### config.mk
export PLATFORM = asap7
export DESIGN_NAME = ps2_keyboard
export DESIGN_NICKNAME = d
export VERILOG_FILES = /design/src/rtl/hack_kbd_pkg.sv /design/src/rtl/ps2_rx.sv /design/src/rtl/ps2_keyboard.sv
export SDC_FILE = /design/constraint.sdc
export NUM_CORES = 1
export LEC_CHECK = 0
export BUFFER_PORTS_ARGS = -buffer_cell BUFx2_ASAP7_75t_R
export CORE_MARGIN = 1.2
export CORE_UTILIZATION = 25
export CORNER = BC
export CTS_CLUSTER_DIAMETER = 15
export CTS_CLUSTER_SIZE = 10
export DETAILED_ROUTE_END_ITERATION = 10
export HOLD_SLACK_MARGIN = 2.0
export PLACE_DENSITY_LB_ADDON = 0.05
export SLEW_MARGIN = 20
export SYNTH_ARGS = -nofsm -noshare
export SYNTH_HDL_FRONTEND = slang
export SYNTH_SLANG_ARGS = --single-unit
### constraint.sdc
# times in ps, capacitances in fF
create_clock -name clk -period 316 [get_ports clk]
set_clock_uncertainty 5 [all_clocks]
set_input_delay 31.6 -clock clk [delete_from_list [all_inputs] [get_ports clk]]
set_output_delay 31.6 -clock clk [all_outputs]
set_load 1 [all_outputs]
### src/rtl/hack_kbd_pkg.sv
// Shared constants, types and scancode mapping for the PS/2 keyboard front end.
// Optional feature macro: PS2_SHIFT_EN (Shift tracking, lowercase and shifted ASCII).
package hack_kbd_pkg;

    // Hack special-key codes
    localparam logic [7:0] KEY_NEWLINE   = 8'd128;
    localparam logic [7:0] KEY_BACKSPACE = 8'd129;
    localparam logic [7:0] KEY_LEFT      = 8'd130;
    localparam logic [7:0] KEY_UP        = 8'd131;
    localparam logic [7:0] KEY_RIGHT     = 8'd132;
    localparam logic [7:0] KEY_DOWN      = 8'd133;
    localparam logic [7:0] KEY_HOME      = 8'd134;
    localparam logic [7:0] KEY_END       = 8'd135;
    localparam logic [7:0] KEY_PGUP      = 8'd136;
    localparam logic [7:0] KEY_PGDN      = 8'd137;
    localparam logic [7:0] KEY_INSERT    = 8'd138;
    localparam logic [7:0] KEY_DELETE    = 8'd139;
    localparam logic [7:0] KEY_ESC       = 8'd140;
    localparam logic [7:0] KEY_F1        = 8'd141;
    localparam logic [7:0] KEY_F12       = 8'd152;

    // Set-2 prefix and modifier scancodes
    localparam logic [7:0] SC_EXT    = 8'hE0;
    localparam logic [7:0] SC_BRK    = 8'hF0;
    localparam logic [7:0] SC_PAUSE  = 8'hE1;
    localparam logic [7:0] SC_LSHIFT = 8'h12;
    localparam logic [7:0] SC_RSHIFT = 8'h59;

    // Bytes following E1 that belong to the Pause sequence
    localparam logic [2:0] PAUSE_SKIP = 3'd7;

`ifdef PS2_SHIFT_EN
    localparam bit SHIFT_EN = 1'b1;
`else
    localparam bit SHIFT_EN = 1'b0;
`endif

    typedef enum logic [1:0] {
        RX_IDLE   = 2'd0,
        RX_DATA   = 2'd1,
        RX_PARITY = 2'd2,
        RX_STOP   = 2'd3
    } rx_state_t;

    // shiftable marks main-block keys whose character changes with Shift
    typedef struct packed {
        logic       shiftable;
        logic [7:0] code;
    } hack_map_t;

    // key = {extended, scancode}; code 0 means the key is unmapped
    function automatic hack_map_t hack_map(input logic [8:0] key);
        hack_map_t m;
        m.code      = 8'd0;
        m.shiftable = 1'b0;
        case (key)
            9'h01C: m.code = "A";   9'h032: m.code = "B";   9'h021: m.code = "C";
            9'h023: m.code = "D";   9'h024: m.code = "E";   9'h02B: m.code = "F";
            9'h034: m.code = "G";   9'h033: m.code = "H";   9'h043: m.code = "I";
            9'h03B: m.code = "J";   9'h042: m.code = "K";   9'h04B: m.code = "L";
            9'h03A: m.code = "M";   9'h031: m.code = "N";   9'h044: m.code = "O";
            9'h04D: m.code = "P";   9'h015: m.code = "Q";   9'h02D: m.code = "R";
            9'h01B: m.code = "S";   9'h02C: m.code = "T";   9'h03C: m.code = "U";
            9'h02A: m.code = "V";   9'h01D: m.code = "W";   9'h022: m.code = "X";
            9'h035: m.code = "Y";   9'h01A: m.code = "Z";
            9'h016: m.code = "1";   9'h01E: m.code = "2";   9'h026: m.code = "3";
            9'h025: m.code = "4";   9'h02E: m.code = "5";   9'h036: m.code = "6";
            9'h03D: m.code = "7";   9'h03E: m.code = "8";   9'h046: m.code = "9";
            9'h045: m.code = "0";   9'h029: m.code = " ";   9'h00E: m.code = 8'd96;
            9'h04E: m.code = "-";   9'h055: m.code = "=";   9'h054: m.code = "[";
            9'h05B: m.code = "]";   9'h05D: m.code = 8'd92; 9'h04C: m.code = ";";
            9'h052: m.code = 8'd39; 9'h041: m.code = ",";   9'h049: m.code = ".";
            9'h04A: m.code = "/";
            default: m.code = 8'd0;
        endcase
        if (m.code != 8'd0) begin
            m.shiftable = 1'b1;
        end else begin
            case (key)
                9'h05A, 9'h15A: m.code = KEY_NEWLINE;
                9'h066: m.code = KEY_BACKSPACE;
                9'h16B: m.code = KEY_LEFT;    9'h175: m.code = KEY_UP;
                9'h174: m.code = KEY_RIGHT;   9'h172: m.code = KEY_DOWN;
                9'h16C: m.code = KEY_HOME;    9'h169: m.code = KEY_END;
                9'h17D: m.code = KEY_PGUP;    9'h17A: m.code = KEY_PGDN;
                9'h170: m.code = KEY_INSERT;  9'h171: m.code = KEY_DELETE;
                9'h076: m.code = KEY_ESC;
                9'h005: m.code = KEY_F1;      9'h006: m.code = 8'd142;
                9'h004: m.code = 8'd143;      9'h00C: m.code = 8'd144;
                9'h003: m.code = 8'd145;      9'h00B: m.code = 8'd146;
                9'h083: m.code = 8'd147;      9'h00A: m.code = 8'd148;
                9'h001: m.code = 8'd149;      9'h009: m.code = 8'd150;
                9'h078: m.code = 8'd151;      9'h007: m.code = KEY_F12;
                // Keypad keys report their ASCII glyph and ignore Shift
                9'h070: m.code = "0";   9'h069: m.code = "1";   9'h072: m.code = "2";
                9'h07A: m.code = "3";   9'h06B: m.code = "4";   9'h073: m.code = "5";
                9'h074: m.code = "6";   9'h06C: m.code = "7";   9'h075: m.code = "8";
                9'h07D: m.code = "9";   9'h071: m.code = ".";   9'h07C: m.code = "*";
                9'h07B: m.code = "-";   9'h079: m.code = "+";   9'h14A: m.code = "/";
                default: m.code = 8'd0;
            endcase
        end
        return m;
    endfunction

    // US-layout shifted character of a main-block key; letters stay uppercase
    function automatic logic [7:0] shift_ascii(input logic [7:0] c);
        case (c)
            "1": return "!";   "2": return "@";   "3": return "#";   "4": return "$";
            "5": return "%";   "6": return "^";   "7": return "&";   "8": return "*";
            "9": return "(";   "0": return ")";   8'd96: return "~"; "-": return "_";
            "=": return "+";   "[": return "{";   "]": return "}";   8'd92: return 8'd124;
            ";": return ":";   8'd39: return 8'd34; ",": return "<"; ".": return ">";
            "/": return "?";
            default: return c;
        endcase
    endfunction

    function automatic logic [7:0] to_lower(input logic [7:0] c);
        return (c >= "A" && c <= "Z") ? c + 8'd32 : c;
    endfunction

endpackage

### src/rtl/ps2_rx.sv
// PS/2 frame receiver: line synchronisers, clock glitch filter, frame FSM
// with mid-frame timeout. Emits one byte_valid pulse per good frame.
module ps2_rx
    import hack_kbd_pkg::*;
#(
    parameter int FILTER_LEN  = 8,
    parameter int TIMEOUT_CYC = 50000
) (
    input  logic       clk,
    input  logic       reset,
    input  logic       ps2_clk,
    input  logic       ps2_data,
    output logic [7:0] rx_byte,
    output logic       byte_valid,
    output logic       frame_err
);

    localparam int FW = (FILTER_LEN > 1) ? $clog2(FILTER_LEN) : 1;
    localparam int TW = (TIMEOUT_CYC > 1) ? $clog2(TIMEOUT_CYC) : 1;

    logic          clk_p0, clk_p1, dat_p0, dat_p1;
    logic          flt_clk;
    logic [FW-1:0] flt_cnt;
    logic          flt_flip, fall;
    rx_state_t     state, next_state;
    logic [2:0]    bit_cnt;
    logic [TW-1:0] to_cnt;
    logic [7:0]    shift_q;
    logic          par_q;
    logic          timeout, good_c, err_c;

    // Two-flop synchronisers; both lines idle high
    always_ff @(posedge clk or posedge reset) begin
        if (reset) begin
            clk_p0 <= 1'b1;
            clk_p1 <= 1'b1;
            dat_p0 <= 1'b1;
            dat_p1 <= 1'b1;
        end else begin
            clk_p0 <= ps2_clk;
            clk_p1 <= clk_p0;
            dat_p0 <= ps2_data;
            dat_p1 <= dat_p0;
        end
    end

    // Level filter: the filtered clock follows only after FILTER_LEN differing samples
    assign flt_flip = (clk_p1 != flt_clk) && (flt_cnt == FW'(FILTER_LEN - 1));
    assign fall     = flt_flip && flt_clk;

    always_ff @(posedge clk or posedge reset) begin
        if (reset) begin
            flt_clk <= 1'b1;
            flt_cnt <= '0;
        end else if (clk_p1 == flt_clk) begin
            flt_cnt <= '0;
        end else if (flt_flip) begin
            flt_clk <= clk_p1;
            flt_cnt <= '0;
        end else begin
            flt_cnt <= flt_cnt + 1'b1;
        end
    end

    // A fall in the same cycle suppresses the timeout
    assign timeout = (state != RX_IDLE) && !fall && (to_cnt == TW'(TIMEOUT_CYC - 1));

    // Frame FSM state register
    always_ff @(posedge clk or posedge reset) begin
        if (reset) state <= RX_IDLE;
        else       state <= next_state;
    end

    // Frame FSM next-state logic
    always_comb begin
        next_state = state;
        case (state)
            RX_IDLE:   if (fall && !dat_p1) next_state = RX_DATA;
            RX_DATA:   if (fall && bit_cnt == 3'd7) next_state = RX_PARITY;
                       else if (timeout)            next_state = RX_IDLE;
            RX_PARITY: if (fall || timeout) next_state = (fall ? RX_STOP : RX_IDLE);
            RX_STOP:   if (fall || timeout) next_state = RX_IDLE;
            default:   next_state = RX_IDLE;
        endcase
    end

    // Frame FSM outputs: good frame needs odd parity and a high stop bit
    always_comb begin
        good_c = (state == RX_STOP) && fall && dat_p1 && (^{shift_q, par_q});
        err_c  = timeout
               || ((state == RX_IDLE) && fall && dat_p1)
               || ((state == RX_STOP) && fall && !(dat_p1 && (^{shift_q, par_q})));
    end

    // Bit counter, timeout counter and registered status pulses
    always_ff @(posedge clk or posedge reset) begin
        if (reset) begin
            bit_cnt    <= 3'd0;
            to_cnt     <= '0;
            byte_valid <= 1'b0;
            frame_err  <= 1'b0;
        end else begin
            byte_valid <= good_c;
            frame_err  <= err_c;
            if (state == RX_IDLE)            bit_cnt <= 3'd0;
            else if (state == RX_DATA && fall) bit_cnt <= bit_cnt + 3'd1;
            if (state == RX_IDLE || fall)    to_cnt <= '0;
            else                             to_cnt <= to_cnt + 1'b1;
        end
    end

    // Data path: LSB-first shift, parity capture, byte hand-off
    always_ff @(posedge clk) begin
        if (state == RX_DATA && fall)   shift_q <= {dat_p1, shift_q[7:1]};
        if (state == RX_PARITY && fall) par_q   <= dat_p1;
        if (good_c)                     rx_byte <= shift_q;
    end

endmodule

### src/rtl/ps2_keyboard.sv
// PS/2 keyboard front end for the Hack memory-mapped keyboard word.
// Decodes set-2 make/break/extended/Pause sequences into Hack key codes.
// Optional feature macro: PS2_SHIFT_EN (Shift tracking, lowercase and shifted ASCII).
module ps2_keyboard
    import hack_kbd_pkg::*;
#(
    parameter int FILTER_LEN  = 8,
    parameter int TIMEOUT_CYC = 50000
) (
    input  logic        clk,
    input  logic        reset,
    input  logic        ps2_clk,
    input  logic        ps2_data,
    output logic [15:0] kb,
    output logic        key_strobe,
    output logic        frame_err
);

    logic [7:0] rx_byte;
    logic       rx_byte_valid;
    logic       ext_q, brk_q, last_vld;
    logic [2:0] skip_q;
    logic [8:0] key_c, last_key;
    logic [7:0] code_c, kb_lo;
    logic       is_prefix, key_byte, shift_held;
    hack_map_t  map_c;

    ps2_rx #(
        .FILTER_LEN  (FILTER_LEN),
        .TIMEOUT_CYC (TIMEOUT_CYC)
    ) u_rx (
        .clk        (clk),
        .reset      (reset),
        .ps2_clk    (ps2_clk),
        .ps2_data   (ps2_data),
        .rx_byte    (rx_byte),
        .byte_valid (rx_byte_valid),
        .frame_err  (frame_err)
    );

    assign is_prefix = (rx_byte == SC_EXT) || (rx_byte == SC_BRK) || (rx_byte == SC_PAUSE);
    assign key_byte  = rx_byte_valid && (skip_q == 3'd0) && !is_prefix;
    assign key_c     = {ext_q, rx_byte};
    assign kb        = {8'h00, kb_lo};

    // Scancode to Hack code, with Shift applied to main-block keys when enabled
    always_comb begin
        map_c  = hack_map(key_c);
        code_c = map_c.code;
        if (SHIFT_EN && map_c.shiftable)
            code_c = shift_held ? shift_ascii(map_c.code) : to_lower(map_c.code);
    end

`ifdef PS2_SHIFT_EN
    logic shift_lq, shift_rq;

    // Track both Shift keys; they are unmapped so kb never reports them
    always_ff @(posedge clk or posedge reset) begin
        if (reset) begin
            shift_lq <= 1'b0;
            shift_rq <= 1'b0;
        end else if (key_byte && !ext_q) begin
            if (rx_byte == SC_LSHIFT) shift_lq <= !brk_q;
            if (rx_byte == SC_RSHIFT) shift_rq <= !brk_q;
        end
    end

    assign shift_held = shift_lq || shift_rq;
`else
    assign shift_held = 1'b0;
`endif

    // Prefix tracking, Pause skipping and kb update on each received byte
    always_ff @(posedge clk or posedge reset) begin
        if (reset) begin
            kb_lo      <= 8'd0;
            key_strobe <= 1'b0;
            ext_q      <= 1'b0;
            brk_q      <= 1'b0;
            skip_q     <= 3'd0;
            last_key   <= 9'd0;
            last_vld   <= 1'b0;
        end else begin
            key_strobe <= 1'b0;
            if (rx_byte_valid) begin
                if (skip_q != 3'd0) begin
                    skip_q <= skip_q - 3'd1;
                end else if (rx_byte == SC_EXT) begin
                    ext_q <= 1'b1;
                end else if (rx_byte == SC_BRK) begin
                    brk_q <= 1'b1;
                end else if (rx_byte == SC_PAUSE) begin
                    skip_q <= PAUSE_SKIP;
                end else begin
                    ext_q <= 1'b0;
                    brk_q <= 1'b0;
                    if (code_c != 8'd0) begin
                        if (!brk_q) begin
                            kb_lo      <= code_c;
                            last_key   <= key_c;
                            last_vld   <= 1'b1;
                            key_strobe <= 1'b1;
                        end else if (last_vld && key_c == last_key) begin
                            // Releasing an older key of a rollover keeps the newer one
                            kb_lo    <= 8'd0;
                            last_vld <= 1'b0;
                        end
                    end
                end
            end
        end
    end

endmodule

==> results of run 1 <==
[sequential cells by signal, summed over array words and instances, names as in the netlist, 2 cells and up, named ones only]
| signal | cells |
|---|---|
| u_rx.to_cnt | 16 |
| skip_q | 3 |
| u_rx.state | 2 |
| last_key | 9 |
| u_rx.flt_cnt | 3 |
| u_rx.shift_q | 8 |
| u_rx.rx_byte | 8 |
| u_rx.bit_cnt | 3 |
| kb_lo | 8 |
[cells in the final DEF, fill, tap and decap left out, drive strengths merged, types with 7 or more instances in the layout]
cell	instances
AND4	20
AO21	38
AOI21	7
NOR2	11
AND2	39
OAI21	14
DFFASRHQN	55
NAND2	37
OR4	12
OA21	44
AO32	18
OAI22	10
XNOR2	16
OR3	35
DFFHQN	24
OR2	15
INV	72
OA211	23
TIEHI	55
BUF	155
AND3	59
TIELO	8
[where the power goes]
| group | internal, W | leakage (nW) | switching (W) |
|---|---|---|---|
| clock network | 0.0000952 | 1.24 | 0.000151 |
| logic | 0.0000272 | 60.7 | 0.0000289 |
| registers | 0.000275 | 8.98 | 0.00000541 |
[worst paths after layout]
path / slack, ps / to / depth (start not counted) / from
max in group asynchronous: 221 / kb_lo[6] / 3 / reset
min: 7 / u_rx.to_cnt[9] / 2 / reset
min in group clk: 9 / u_rx.dat_p0 / 4 / ps2_data
max reg2reg: -0.6 / last_key[1] / 10 / ext_q
min reg2reg: 26 / u_rx.clk_p1 / 1 / u_rx.clk_p0
max: -0.6 / last_key[1] / 10 / ext_q
[cell families after synthesis]
group | after synthesis | share of synthesized area (%)
simple gates | 242 | 28.0
compound gates | 175 | 24.4
buf+inv | 110 | 8.71
flops | 79 | 34.4
xor+xnor | 22 | 4.43
other cells | 2 | 0.108
[stage by stage]
step	std cells	setup slack (ps)	util [%]	hold WS (ps)	power, W
after floorplan	691	-4.00	-	16.6	0.000331
after global placement	902	-6.46	29.7	26.4	0.000344
after detailed placement	902	-4.07	29.7	26.3	0.000345
after CTS	933	-0.393	30.7	4.63	0.000594
after global routing	940	-8.51	30.9	3.74	0.000611
final	940	-0.602	30.9	6.56	0.000583
[worst reg2reg max path, delay by kind of cell (launching register included)]
kind                   cells  stage delay (ps)
and+or+nand+nor            7              175
DFF                        1               57
AOI/OAI and AO/OA          2               47
buffers and inverters      1               20
[layer usage]
layer,up-vias,wire length [um],share of wire [%]
M6,0,0,0
M3,249,1100,52
M2,3738,869,41
M1,2525,-,-
M4,32,123,5.8
M7,-,0,0
M5,0,30,1.4
[timing repair]
item,4_1_cts,5_1_grt
setup buffers,9,6
endpoints found under the setup margin,18,27
hold buffers,6,0
endpoints found under the hold margin,2,0
pin swaps,15,12
resized for setup,7,9
cloned,0,1
[final cells by class]
cell class / instances / area, um^2
fill: 1550 / 221
multi-input combinational: 439 / 46.3
sequential: 79 / 27.9
timing repair buffer: 145 / 13.3
tap: 132 / 3.85
inverter: 65 / 3.03
tie: 63 / 2.76
clock buffer: 10 / 1.09
clock inverter: 6 / 0.539
timing repair inverter: 1 / 0.0583
==> impl_metrics.json, run 1 <==
{
  "outcome": "finished with violations",
  "violations": "negative setup slack",
  "synth_common_cells": "AND3x1 (57), INVx1 (57), DFFASRHQNx1 (55)",
  "drive_above_1_share_pct": 41.7,
  "drcViolationCount": 0,
  "via_count": 6544,
  "grt_pass1_vias": 6060,
  "critPathBufInv": 1,
  "cpMostUsedCell": "OR4x1",
  "nets": 807,
  "grt_pass1_wl_um": 3280,
  "slowest_delay_ps": 57,
  "slowest_stage": "DFFASRHQNx1",
  "setup_violations": 4,
  "layout_min_cycle_time_ps": 317,
  "io_pins": 22,
  "ys_seq_area_share_pct": 34.4,
  "synth_warnings": 1,
  "fin_area_um2": 98.9,
  "syn2layout_area_growth_pct": 22.0,
  "synthFlopType": "DFFASRHQNx1",
  "synth_seq_cells": 79,
  "startpoint_type": "flip-flop",
  "fmax_ghz": 3.16,
  "grt_start_max_net_pins": 23,
  "finalMaxSlewViolations": 0,
  "synth.avg_cell_area_um2": 0.129,
  "routed_via_density": 6.96,
  "ir_drop_mv": 2.33,
  "grt.total_usage_pct": 6.29,
  "hpwl_um": 1670,
  "start_util_pct": 25.4,
  "worstPathArrival_ps": 350,
  "ant_nets": 0,
  "synth_area_leader_cell": "DFFASRHQNx1",
  "clk_pin_slew_ps": 21,
  "die_area_um2": 416,
  "die_h_um": 20.4,
  "finalWeightedCongestion": 0.571,
  "leakage_nw": 70.9,
  "post_dp_cell_area_um2": 95.0,
  "cts_max_level": 3,
  "busiest_layer": "M2",
  "gr-total-overflow": 0,
  "m2_usage_pct": 14.1,
  "crit_required_ps": 349,
  "clockRootBuffer": "BUFx4",
  "hold_class": "primary input to asynchronous set/reset pin",
  "hold_violations": 0,
  "worst_slew_pin_slew_ps": 145,
  "crit_type": "flip-flop to flip-flop",
  "clockBufferDepth": 2,
  "core_area_um2": 319,
  "drv_cap": 0,
  "drt_iter0_markers": 167,
  "drt-total-wl_um": 2130,
  "p_per_area_nw_per_um2": 5890,
  "first_pass_iters": 4,
  "fin_ws_ps": -0.602,
  "n_antenna_cell": 0,
  "grtUsagem3_pct": 13.2,
  "clock_latency_ps": 51,
  "cts_tree": "done",
  "rsz0062_at_grt": "yes",
  "path_max_fanout": 13,
  "die_width_um": 20.4,
  "timing.setup.tns_ps": -1.76,
  "cts_made_buffers": 9,
  "netlist-cell-type-count": 47,
  "synth_cells": 630,
  "finalCritPeriodShare_pct": 100,
  "cp_top_family": "simple AND/OR/NAND/NOR gates",
  "cts.sinks": 79,
  "grtUsagem4_pct": 1.95,
  "crit_path_end_kind": "flip-flop",
  "port_buffers": 13,
  "async_reset_ff_share_pct": 69.6,
  "netlist_area_um2": 81.0,
  "synth_top_area_share_pct": 25.7,
  "wire_per_inst_um": 2.26,
  "num_rows": 66,
  "path_cells": "AND5x1 > AND2x2 > OA211x2 > OR3x1 > OR4x1 > OR4x1 > OR4x1 > NAND3x2 > BUFx6f > OA21x2",
  "netlist_top_cells_area": "DFFASRHQNx1 (26%), DFFHQNx1 (8.6%), AND3x1 (6.2%), OA21x2 (5.5%), AND2x2 (4.1%)",
  "maxSlewHeadroom_pct": 54.7
}
No activity file was read; power rests on OpenSTA's default activity.
==> run 2: changes to the inputs <==
--- a/config.mk
+++ b/config.mk
@@ -6,10 +6,12 @@
 export NUM_CORES = 1
 export LEC_CHECK = 0
 export BUFFER_PORTS_ARGS = -buffer_cell BUFx2_ASAP7_75t_R
+export CELL_PAD_IN_SITES_DETAIL_PLACEMENT = 2
+export CELL_PAD_IN_SITES_GLOBAL_PLACEMENT = 2
 export CORE_MARGIN = 1.2
 export CORE_UTILIZATION = 25
 export CORNER = BC
-export CTS_CLUSTER_DIAMETER = 15
+export CTS_CLUSTER_DIAMETER = 50
 export CTS_CLUSTER_SIZE = 10
 export DETAILED_ROUTE_END_ITERATION = 10
 export HOLD_SLACK_MARGIN = 2.0
==> impl_metrics.json, run 2 (synthesized netlist as in run 1, its figures left out) <==
{
  "drv_cap": 0,
  "rsz0062_at_grt": "yes",
  "ant_nets": 0,
  "reg2reg_from": "ext_q",
  "io_pins": 22,
  "drive_above_1_share_pct": 42.0,
  "port_buffers": 13,
  "nets": 804,
  "place_ws_ps": -14.8,
  "die_area_um2": 416,
  "die_width_um": 20.4,
  "clock_latency_ps": 51,
  "grt.total_usage_pct": 6.90,
  "largest_reg_flops": 16,
  "cts.sinks": 79,
  "p_per_area_nw_per_um2": 6040,
  "cts_max_level": 3,
  "drcViolationCount": 0,
  "first_pass_iters": 4,
  "grt_pass1_wl_um": 3610,
  "leakage_nw": 71.3,
  "largestRegisters": "u_rx.to_cnt: 16 flops, last_key: 9 flops",
  "fin_ws_ps": -7.93,
  "gr-total-overflow": 0,
  "grt_start_max_net_pins": 22,
  "largest_register": "u_rx.to_cnt",
  "outcome": "finished with violations",
  "crit_type": "flip-flop to flip-flop",
  "crit_path_end_kind": "flip-flop",
  "crit_required_ps": 349,
  "start_util_pct": 25.4,
  "hold_class": "primary input to flip-flop",
  "setup_violations": 17,
  "via_count": 6610,
  "drt-total-wl_um": 2350,
  "hpwl_um": 1810,
  "die_h_um": 20.4,
  "routed_via_density": 7.05,
  "clockRootBuffer": "BUFx4",
  "cts_tree": "done",
  "clk_pin_slew_ps": 23,
  "violations": "negative setup slack",
  "syn2layout_area_growth_pct": 22.8,
  "fmax_ghz": 3.09,
  "n_antenna_cell": 0,
  "startpoint_type": "flip-flop",
  "finalCritPeriodShare_pct": 103,
  "worst_slew_pin_slew_ps": 95.6,
  "finalWeightedCongestion": 0.562,
  "cts_made_buffers": 9,
  "maxSlewHeadroom_pct": 70.1,
  "hold_violations": 0,
  "layout_min_cycle_time_ps": 324,
  "fill_cells": 1779,
  "hold_start": "ps2_clk",
  "grt_pass1_vias": 6483,
  "layout_commonest_cell": "BUFx3",
  "final_cell_mix": "BUFx3 (105), AND3x1 (56), DFFASRHQNx1 (55), TIEHIx1 (55), INVx1 (54)",
  "worstPathArrival_ps": 357,
  "core_area_um2": 319,
  "wire_per_inst_um": 2.50,
  "path_max_fanout": 8,
  "whs_ps": 7.24,
  "finalMaxSlewViolations": 0,
  "num_rows": 66,
  "clockBufferDepth": 2,
  "crit_start": "ext_q",
  "drt_iter0_markers": 152,
  "ir_drop_mv": 1.65
}
## run 2: cell types whose count changed in the layout (fill, tap and decap cells not counted), sizes merged
| cell | previous run | this run |
|---|---|---|
| INV | 72 | 69 |
| BUF | 155 | 153 |
| CKINVDC | 0 | 2 |
## run 2: power breakdown
part | internal [W] | total, W | switching (W)
Sequential | 0.000275 | 0.000280 | 0.00000551
Combinational | 0.0000291 | 0.0000586 | 0.0000295
Clock | 0.0000981 | 0.000262 | 0.000164
## run 2: worst max-delay path: stages, from the launching register on
cell and delay (ps):
DFFASRHQNx1 59, AND2x4 23, AND3x2 18, AO32x1 28, OR3x1 21, OR4x1 29, OR4x1 24, OR4x2 39
NAND3x2 22, BUFx6f 19, OA21x2 16
## run 2: what timing repair did
| action | in CTS | in global routing |
|---|---|---|
| cloned | 1 | 0 |
| setup buffers | 6 | 14 |
| pin swaps | 20 | 18 |
| gates resized for setup | 15 | 13 |
| setup endpoints to repair | 26 | 26 |
| hold buffers | 8 | 0 |
| hold endpoints to repair | 15 | 0 |
## run 2: per-stage QoR
stage	utilization [%]	area [um^2]	total power (W)	std cells	setup TNS, ps
2_1_floorplan	-	83.7	0.000331	691	-35.6
3_3_place_gp	29.4	94.0	0.000341	892	-190
3_5_place_dp	29.4	94.0	0.000342	892	-235
4_1_cts	30.7	97.9	0.000608	923	-102
5_1_grt	31.1	99.4	0.000626	937	-330
6_report	31.1	99.4	0.000601	937	-118
## run 2: worst paths after layout
path	endpoint	slack (ps)	cells after the start
worst max-delay path	last_key[1]	-8	10
worst min-delay path	u_rx.clk_p0	7	4
worst max register to register	last_key[1]	-8	10
worst min register to register	u_rx.dat_p1	26	1
max in group asynchronous	last_key[7]	237	5
min in group asynchronous	u_rx.to_cnt[3]	13	4
## run 2: routing by layer
layer	track usage (%)	vias up	wire, um
M7	0	-	0
M6	0	0	0
M5	1.13	0	26
M4	1.32	25	76
M3	14.9	189	1210
M2	15.9	3878	1030
M1	-	2518	-
## run 2: cell type report
class | instances | area (um^2) | share of cell area (%)
Timing Repair Buffer | 143 | 13.3 | 13.4
Tie cell | 63 | 2.76 | 2.77
Inverter | 65 | 3.06 | 3.08
Clock inverter | 6 | 1.04 | 1.04
Clock buffer | 10 | 1.09 | 1.10
Tap cell | 132 | 3.85 | 3.87
Sequential cell | 79 | 27.9 | 28.1
Multi-Input combinational cell | 439 | 46.5 | 46.7
==> run 3: changes to the inputs <==
--- a/config.mk
+++ b/config.mk
@@ -5,6 +5,7 @@
 export SDC_FILE = /design/constraint.sdc
 export NUM_CORES = 1
 export LEC_CHECK = 0
+export ABC_AREA = 1
 export BUFFER_PORTS_ARGS = -buffer_cell BUFx2_ASAP7_75t_R
 export CELL_PAD_IN_SITES_DETAIL_PLACEMENT = 2
 export CELL_PAD_IN_SITES_GLOBAL_PLACEMENT = 2
==> impl_metrics.json, run 3 <==
{
  "outcome": "finished, final reports clean",
  "rsz0062_at_grt": "yes",
  "fin_ws_ps": 4.87,
  "seqPwrFrac_pct": 40.1,
  "worstPathArrival_ps": 349,
  "place_ws_ps": 0.787,
  "hold_class": "primary input to flip-flop",
  "cts_tree": "done",
  "num_rows": 70,
  "synth_top_area_share_pct": 22.5,
  "synth_area_leader_cell": "DFFASRHQNx1",
  "synthFlopType": "DFFASRHQNx1",
  "cts_max_level": 3,
  "final_cell_mix": "BUFx3 (105), INVx1 (103), NAND2x1 (80)",
  "synth_warnings": 1,
  "fin_area_um2": 115,
  "multiInputGateArea_um2": 57.9,
  "clk_pin_slew_ps": 21,
  "drv_cap": 0,
  "path_max_fanout": 7,
  "clock_latency_ps": 52,
  "r2r_slack_ps": 5,
  "fill_cells": 2065,
  "yosysMostFrequentCell": "INVx1",
  "cts_made_buffers": 9,
  "clockBufferDepth": 2,
  "via_count": 6691,
  "layout_commonest_cell": "BUFx3",
  "netlist_top_cells_area": "DFFASRHQNx1 (23%), OAI21x1 (8.6%), NAND2x1 (8.5%), DFFHQNx1 (7.6%), NOR2x1 (7.0%)",
  "hold_violations": 0,
  "nets": 944,
  "maxSlewHeadroom_pct": 54.2,
  "die_area_um2": 468,
  "finalMaxSlewViolations": 0,
  "largestRegisters": "u_rx.to_cnt: 16 flops, last_key: 9 flops",
  "port_buffers": 13,
  "fmax_ghz": 3.21,
  "core_area_um2": 362,
  "gr-total-overflow": 0,
  "timing.setup.tns_ps": 0,
  "clockRootBuffer": "BUFx4",
  "leakage_nw": 81.2,
  "die_width_um": 21.6,
  "ir_drop_mv": 2.79,
  "synth_seq_cells": 79,
  "worst_slew_pin_slew_ps": 147,
  "switching_share_pct": 34.8,
  "grt_start_max_net_pins": 39,
  "reg2reg_depth": 16,
  "wire_per_inst_um": 2.19,
  "drive_above_1_share_pct": 34.6,
  "synth_cells": 749,
  "crit_path_end_kind": "flip-flop",
  "cts.sinks": 79,
  "post_dp_cell_area_um2": 103,
  "start_util_pct": 25.5,
  "power.total_w": 0.000790,
  "layout_min_cycle_time_ps": 311,
  "drcViolationCount": 0,
  "finalCritPeriodShare_pct": 98.5,
  "netSwitchingPower_w": 0.000275,
  "async_reset_ff_share_pct": 69.6,
  "netlist_area_um2": 92.5,
  "ys_seq_area_share_pct": 30.1,
  "n_antenna_cell": 0,
  "postLayoutCoreUtil_pct": 31.6,
  "syn2layout_area_growth_pct": 23.8,
  "startpoint_type": "flip-flop",
  "power.internal_w": 0.000515,
  "grt_pass1_wl_um": 3570,
  "p_per_area_nw_per_um2": 6900,
  "io_pins": 22,
  "largest_register": "u_rx.to_cnt",
  "seq_area_um2": 27.9,
  "ant_nets": 0,
  "first_pass_iters": 3,
  "hold_depth": 4,
  "netlist-cell-type-count": 41,
  "crit_type": "flip-flop to flip-flop",
  "grt.total_usage_pct": 6.15,
  "hpwl_um": 1860,
  "crit_required_ps": 354,
  "p_clk_share_pct": 36.2,
  "drt_iter0_markers": 84,
  "synth_common_cells": "INVx1 (105), NAND2x1 (90), NOR2x1 (74)",
  "routed_via_density": 6.17,
  "finalWeightedCongestion": 0.538,
  "die_h_um": 21.6,
  "drt-total-wl_um": 2380,
  "setup_violations": 0,
  "p_comb_share_pct": 23.7,
  "largest_reg_flops": 16,
  "grt_pass1_vias": 6535,
  "synth.avg_cell_area_um2": 0.124
}
-- run 3: changes by cell type after synthesis, moves of 15 or more --
cell and delta:
INVx1 +48, OA211x2 -23, AOI21x1 +22, AND3x1 -17, NAND3x1 +24, OA21x2 -19
NOR2x1 +65, AO32x1 -17, OR3x1 -33, AND4x1 -15, OAI21x1 +54, NAND2x2 +34
NAND2x1 +54
-- run 3: cell families (layout without fill, tap and decap cells) --
| group | Yosys count | in the layout | share of synthesized area (%) |
|---|---|---|---|
| flip-flops | 79 | 79 | 30.1 |
| buffers and inverters | 152 | 285 | 9.85 |
| other | 2 | 63 | 0.0945 |
| AND/OR/NAND/NOR | 326 | 327 | 36.4 |
| XOR/XNOR | 16 | 17 | 2.87 |
| AO/OA/AOI/OAI | 174 | 174 | 20.6 |
-- run 3: power by group through the flow --
stage	sequential (W)	combinational, W	clock (W)
after detailed placement	0.000327	0.000170	0
after floorplan	0.000330	0.000140	0
after CTS	0.000317	0.000173	0.000294
after global routing	0.000318	0.000199	0.000307
final	0.000317	0.000187	0.000286
after global placement	0.000327	0.000168	0
-- run 3: worst paths after layout --
kind,startpoint,endpoint
worst max-delay path,u_rx.shift_q[4],flip-flop
worst min register to register,u_rx.dat_p0,u_rx.dat_p1
max in group asynchronous,reset,kb_lo[0]
worst min-delay path,ps2_clk,u_rx.clk_p0
min in group asynchronous,reset,last_key[3]
worst max register to register,u_rx.shift_q[4],flip-flop
-- run 3: critical path: stages, from the launching register on --
cell and delay (ps):
DFFHQNx1 44, XOR2x1 24, XOR2x1 23, XOR2x1 24, NAND2x1 15, AOI21x1 13
BUFx6f 17, BUFx12f 14, BUFx6f 13, NAND2x2 6, OA21x2 23, INVx5 9
BUFx12f 14, OR3x1 21, OAI21x1 11, AOI21x1 9, AOI21x1 9
-- run 3: timing repair --
action,in CTS,in global routing
setup endpoints to repair,15,26
setup buffers,0,57
pin swaps,0,63
cloned,0,5
gates resized for setup,3,58
endpoints found under the hold margin,6,0
hold buffers,7,0
-- run 3: through the flow --
step	instances	hold WS, ps
finish	1085	7.81
global route	1085	3.17
CTS	1024	3.38
detailed placement	1001	26.8
global placement	1001	26.8
floorplan	810	16.6
-- run 3: cell type report --
cell class,instances,share of cell area (%)
Multi-Input combinational cell,518,50.5
Sequential cell,79,24.4
Timing Repair Buffer,150,12.5
Inverter,119,4.89
Tap cell,140,3.56
Tie cell,63,2.41
Clock buffer,12,1.36
Clock inverter,4,0.344
-- run 3: per-layer routing --
| metal | vias to the layer above | global-route usage, % | share of wire [%] | routed length, um |
|---|---|---|---|---|
| M7 | - | 0 | 0 | 0 |
| M6 | 0 | 0 | 0 | 0 |
| M5 | 0 | 1.28 | 1.4 | 33 |
| M4 | 23 | 1.50 | 2.6 | 62 |
| M3 | 97 | 12.6 | 51 | 1220 |
| M2 | 3874 | 14.4 | 45 | 1070 |
| M1 | 2697 | - | - | - |
